**config.mk**
```make
export PLATFORM = asap7
export DESIGN_NAME = asym_width_fifo
export DESIGN_NICKNAME = d
export VERILOG_FILES = /design/src/rtl/asym_width_fifo.sv
export SDC_FILE = /design/constraint.sdc
export NUM_CORES = 1
export LEC_CHECK = 0
export BUFFER_PORTS_ARGS = -buffer_cell BUFx2_ASAP7_75t_R
export CAP_MARGIN = 10
export CORE_MARGIN = 2
export CORE_UTILIZATION = 55
export CORNER = WC
export DETAILED_ROUTE_END_ITERATION = 8
export PLACE_DENSITY = 0.81
export SLEW_MARGIN = 20
export SYNTH_ARGS = -nofsm -noshare
export SYNTH_HDL_FRONTEND = slang
export SYNTH_SLANG_ARGS = --single-unit
```
**constraint.sdc**
```tcl
# times in ps, capacitances in fF
create_clock -name CLK -period 990 [get_ports CLK]
set_input_delay 198 -clock CLK [delete_from_list [all_inputs] [get_ports CLK]]
set_output_delay 198 -clock CLK [all_outputs]
set_load 1 [all_outputs]
```
**src/rtl/asym_width_fifo.sv**
```systemverilog
`default_nettype none
// ============================================================================
//  Module   : asym_width_fifo
//  Brief    : Single-clock FWFT FIFO with independent write/read widths,
//             packing/unpacking through a RAM addressed in narrow words.
//  Revision : 1.0
// ============================================================================
module asym_width_fifo #(
    parameter int WIDTH_IN  = 8,
    parameter int WIDTH_OUT = 32,
    parameter int DEPTH     = 64
) (
    input  logic                     CLK,
    input  logic                     RST_N,
    input  logic                     FLUSH,
    input  logic                     WRITE,
    input  logic [WIDTH_IN-1:0]      DATA_IN,
    output logic                     FULL,
    input  logic                     READ,
    output logic [WIDTH_OUT-1:0]     DATA_OUT,
    output logic                     EMPTY,
    output logic [$clog2(DEPTH):0]   SIZE,
    output logic                     OVF,
    output logic                     UNF
);

    localparam int c_NARROW = (WIDTH_IN < WIDTH_OUT) ? WIDTH_IN : WIDTH_OUT;
    localparam int c_WU     = WIDTH_IN / c_NARROW;
    localparam int c_RU     = WIDTH_OUT / c_NARROW;
    localparam int c_AW     = $clog2(DEPTH);
    localparam int c_SW     = c_AW + 1;

    localparam logic [c_SW-1:0] c_WU_S    = c_SW'(c_WU);
    localparam logic [c_SW-1:0] c_RU_S    = c_SW'(c_RU);
    localparam logic [c_SW-1:0] c_DEPTH_S = c_SW'(DEPTH);
    localparam logic [c_AW-1:0] c_WU_A    = c_AW'(c_WU);
    localparam logic [c_AW-1:0] c_RU_A    = c_AW'(c_RU);

    logic [c_NARROW-1:0]  r_mem [DEPTH];
    logic [c_AW-1:0]      r_wptr;
    logic [c_AW-1:0]      r_rptr;
    logic [c_SW-1:0]      r_size;
    logic [c_SW-1:0]      r_ram_cnt;
    logic                 r_valid;
    logic [WIDTH_OUT-1:0] r_dout;
    logic                 r_ovf;
    logic                 r_unf;

    logic                 w_full;
    logic                 w_wr;
    logic                 w_pop;
    logic                 w_load;
    logic [WIDTH_OUT-1:0] w_head;

    // r_size counts the output register's lanes too, so their RAM slots
    // are never reused by a write before the word is popped.
    assign w_full = (c_DEPTH_S - r_size) < c_WU_S;
    assign w_wr   = WRITE && !w_full && !FLUSH;
    assign w_pop  = READ && r_valid && !FLUSH;
    assign w_load = (!r_valid || w_pop) && (r_ram_cnt >= c_RU_S) && !FLUSH;

    generate
        for (genvar j = 0; j < c_RU; j++) begin : g_lane
            assign w_head[j*c_NARROW +: c_NARROW] = r_mem[r_rptr + c_AW'(j)];
        end
    endgenerate

    always_ff @(posedge CLK) begin
        if (w_wr) begin
            for (int k = 0; k < c_WU; k++) begin
                r_mem[r_wptr + c_AW'(k)] <= DATA_IN[k*c_NARROW +: c_NARROW];
            end
        end
    end

    always_ff @(posedge CLK or negedge RST_N) begin
        if (!RST_N) begin
            r_wptr    <= '0;
            r_rptr    <= '0;
            r_size    <= '0;
            r_ram_cnt <= '0;
            r_valid   <= 1'b0;
            r_dout    <= '0;
            r_ovf     <= 1'b0;
            r_unf     <= 1'b0;
        end else if (FLUSH) begin
            r_wptr    <= '0;
            r_rptr    <= '0;
            r_size    <= '0;
            r_ram_cnt <= '0;
            r_valid   <= 1'b0;
            r_dout    <= '0;
            r_ovf     <= 1'b0;
            r_unf     <= 1'b0;
        end else begin
            if (w_wr) begin
                r_wptr <= r_wptr + c_WU_A;
            end
            if (w_load) begin
                r_rptr <= r_rptr + c_RU_A;
            end
            r_size    <= r_size + (w_wr ? c_WU_S : '0) - (w_pop ? c_RU_S : '0);
            r_ram_cnt <= r_ram_cnt + (w_wr ? c_WU_S : '0) - (w_load ? c_RU_S : '0);
            if (w_load) begin
                r_valid <= 1'b1;
                r_dout  <= w_head;
            end else if (w_pop) begin
                r_valid <= 1'b0;
            end
            if (WRITE && w_full) begin
                r_ovf <= 1'b1;
            end
            if (READ && !r_valid) begin
                r_unf <= 1'b1;
            end
        end
    end

    assign FULL     = w_full;
    assign EMPTY    = !r_valid;
    assign DATA_OUT = r_dout;
    assign SIZE     = r_size;
    assign OVF      = r_ovf;
    assign UNF      = r_unf;

endmodule
`default_nettype wire

```
==> impl_metrics.csv <==
group,metric,value,unit
logic_synthesis,syn_area,396.2,um2
detailed_routing,viasPerCell,8.066,
detailed_routing,via_count,26420,
cts,path_clk_slew,27,ps
global_route,gr-usage-all-layers,0.09969,
logic_synthesis,ys_warn_count,1,
logic_synthesis,ys_ff_latch,571,
worst_hold_path,holdCritPathClass,"in -> async",
logic_synthesis,synthTopCellsByArea,"DFFHQNx1, NAND2x1, OA21x2, OA211x2, DFFASRHQNx1",
logic_synthesis,syn_avg_cell_area,0.1285,um2
sta,maxSlewHeadroom,0.2309,
sta,maxSlewViolCount,0,
cts,clk_path_buf_depth,3,
worst_setup_path,crit_chain,"AND4x2 > NAND3x2 > INVx2 > BUFx2",
logic_synthesis,synth_top_area_cell,"DFFHQNx1",
logic_synthesis,synth_cell_types,37,
sta,fin_skew,24.05,ps
sta,finalSetupTns,0,ps
placement,place_congestion,0.5855,
worst_setup_path,crit_path_max_fanout,12,
worst_setup_path,r2r_cells,7,
detailed_routing,wl,8322,um
cells_and_area,synthToLayoutAreaGrowth,3.213,%
cts,cts_setup_buffers,0,
floorplanning,io_pins,56,
cts,htreeDepth,1,
sta,setup_ws,286.4,ps
cells_and_area,layout-drive-gt1-share,0.3496,
power_and_ir_drop,clock_power_share,0.278,
cts,numCtsBuffers,31,
detailed_routing,ant_nets,0,
worst_setup_path,path_class,"reg -> out",
power_and_ir_drop,p_leak,5115,nW
placement,pre_cts_slack,202.9,ps
worst_setup_path,crit_slowest_cell,"DFFASRHQNx1",
floorplanning,floorplan.initialDensity,0.5590,
worst_setup_path,ff2ff_setup_slack,290,ps
logic_synthesis,synth_top_area_frac,0.3768,
detailed_routing,wire_per_inst,2.541,um
detailed_routing,drt_iter0_drc,652,
worst_setup_path,max_stage_delay,133,ps
logic_synthesis,synth_flop_cell,"DFFHQNx1",
power_and_ir_drop,switching_share,0.3077,
sta,setup_viol,0,
power_and_ir_drop,finalPower,0.001556,W
sta,timing.final.crit_period,703.6,ps
cts,cts-root-buf,"BUFx8",
detailed_routing,drc,0,
global_route,grt_pass1_wl,12670,um
sta,tightest_slew,246.1,ps
detailed_routing,dr.pass1.iters,5,
floorplanning,die_h,30.84,um
power_and_ir_drop,power.switching,0.0004788,W
power_and_ir_drop,power.density,3805,nW/um2
detailed_routing,route.m4.wl,1047,um
cts,clk_latency,160,ps
floorplanning,die_area,951.0,um2
worst_setup_path,worst_r2r_startpoint,"r_rptr[2]",
sta,hold_violations,0,
cts,cts_sinks,571,
run_status,status,"finished, final reports clean",
global_route,gr-total-overflow,0,
cts,post_cts_resized,0,
worst_setup_path,worst_setup_path_end_kind,"output pin",
cells_and_area,nNetsFinal,3017,
floorplanning,rows,98,
logic_synthesis,post-synth-top-count-cell,"NAND2x1",
detailed_routing,route.layer.m2.wl,3000,um
power_and_ir_drop,ir_worst_vdd,0.001839,V
logic_synthesis,syn_inst,3083,
power_and_ir_drop,seqPwrFrac,0.401,
floorplanning,fp.dieW,30.84,um
power_and_ir_drop,p_int,0.001072,W
cts,cts_tree,"done",
floorplanning,core-area,708.7,um2
sta,clock.fmax,1421,MHz
placement,hpwl,5207,um
sta,period_share,0.7108,
worst_setup_path,start_kind,"flop",
logic_synthesis,seq_area_frac_synth,0.4333,
detailed_routing,dr_wl_m3,4135,um
cells_and_area,final_core_util,0.5770,
power_and_ir_drop,p_comb_frac,0.322,
worst_setup_path,startpoint,"SIZE[3]",
cts,hold_buffers,0,
worst_setup_path,crit_arrival,506,ps
job,drv_cap,0,
global_route,grt_max_degree,107,
placement,portBuffers,55,
logic_synthesis,yosys-top-cells-count,"NAND2x1, DFFHQNx1, OA21x2",
global_route,grt_pass1_vias,23630,
sta,grt_setup_unrepaired,"no",
worst_setup_path,worst-endpoint-required,792,ps
cells_and_area,n_antenna_cell,0,
logic_synthesis,async_flop_share,0.1033,
registers in the layout (all words and copies together), names as in the netlist:
register / count
DATA_OUT: 32
OVF: 1
SIZE: 7
UNF: 1
r_mem: 512
r_ram_cnt: 7
r_rptr: 4
r_valid: 1
r_wptr: 6
per-layer routing:
layer | part of all wire | up-vias | track usage
M1 | - | 9929 | -
M2 | 0.36 | 14540 | 0.2385
M3 | 0.50 | 1797 | 0.2089
M4 | 0.13 | 149 | 0.02293
M5 | 0.017 | 0 | 0.01238
M6 | 0 | 0 | 0
M7 | 0 | - | 0
stage by stage:
stage	instances	hold WS (ps)	cell area, um2
3_3_place_gp	3196	96.20	389.9
5_1_grt	3275	46.63	408.9
6_report	3275	52.77	408.9
4_1_cts	3256	49.66	405.6
3_5_place_dp	3198	96.04	390.1
2_1_floorplan	3141	93.56	398.7
cell type report:
type,instances,area (um2)
clock buffers,49,13.75
multi-input cells,1967,189.9
clock inverters,9,1.808
well taps,246,7.173
repair buffers,105,10.19
tie cells,59,2.581
fillers,3400,299.8
flip-flops and latches,571,171.7
inverters,269,11.85
cell families after synthesis:
family / after synthesis / share of synthesized area
and+or+nand+nor: 1038 / 0.2344
other: 1 / 0.0001104
buffers and inverters: 544 / 0.08729
AOI/OAI and AO/OA: 916 / 0.2397
xor gates and xnor gates: 13 / 0.005263
DFF: 571 / 0.4333
path summary, 6_finish.rpt:
kind,end
min in group CLK,SIZE[2]
max in group asynchronous,DATA_OUT[9]
hold reg to reg,r_mem[49][6]
setup / recovery,FULL
hold / removal,r_ram_cnt[5]
setup reg to reg,DATA_OUT[21]
worst max-delay path, delay by kind of cell, from the launching register on:
family                 cells  cell delay, ps
buffers and inverters      2              98
flip-flops                 1             133
AND/OR/NAND/NOR            2             114
power groups by stage:
stage | Sequential, W | Combinational, W | Clock [W]
2_1_floorplan | 0.000631 | 0.000424 | 0
3_3_place_gp | 0.000638 | 0.000479 | 0
3_5_place_dp | 0.000639 | 0.000483 | 0
4_1_cts | 0.000623 | 0.000487 | 0.000430
5_1_grt | 0.000625 | 0.000521 | 0.000446
6_report | 0.000623 | 0.000501 | 0.000432
layout by cell type (no fill, tap or decap), types with 4 or more instances in the layout:
master         n
OR3x1         52
OA33x2        32
BUFx24         8
BUFx4f        16
BUFx2         64
NOR2x2        11
XNOR2x2       11
AND2x2       126
AND3x1        16
NAND2x1      608
BUFx6f         5
OA211x2      220
BUFx16f       29
INVx1        266
BUFx10         5
NOR2x1       107
OR4x1         37
OR5x1          4
AOI21x1        4
OR2x2         66
TIEHIx1       59
DFFHQNx1     512
OA21x2       420
AO21x1       232
BUFx3         21
DFFASRHQNx1   59
AND5x1         6
Note: power is estimated with default switching activity, not from simulation.
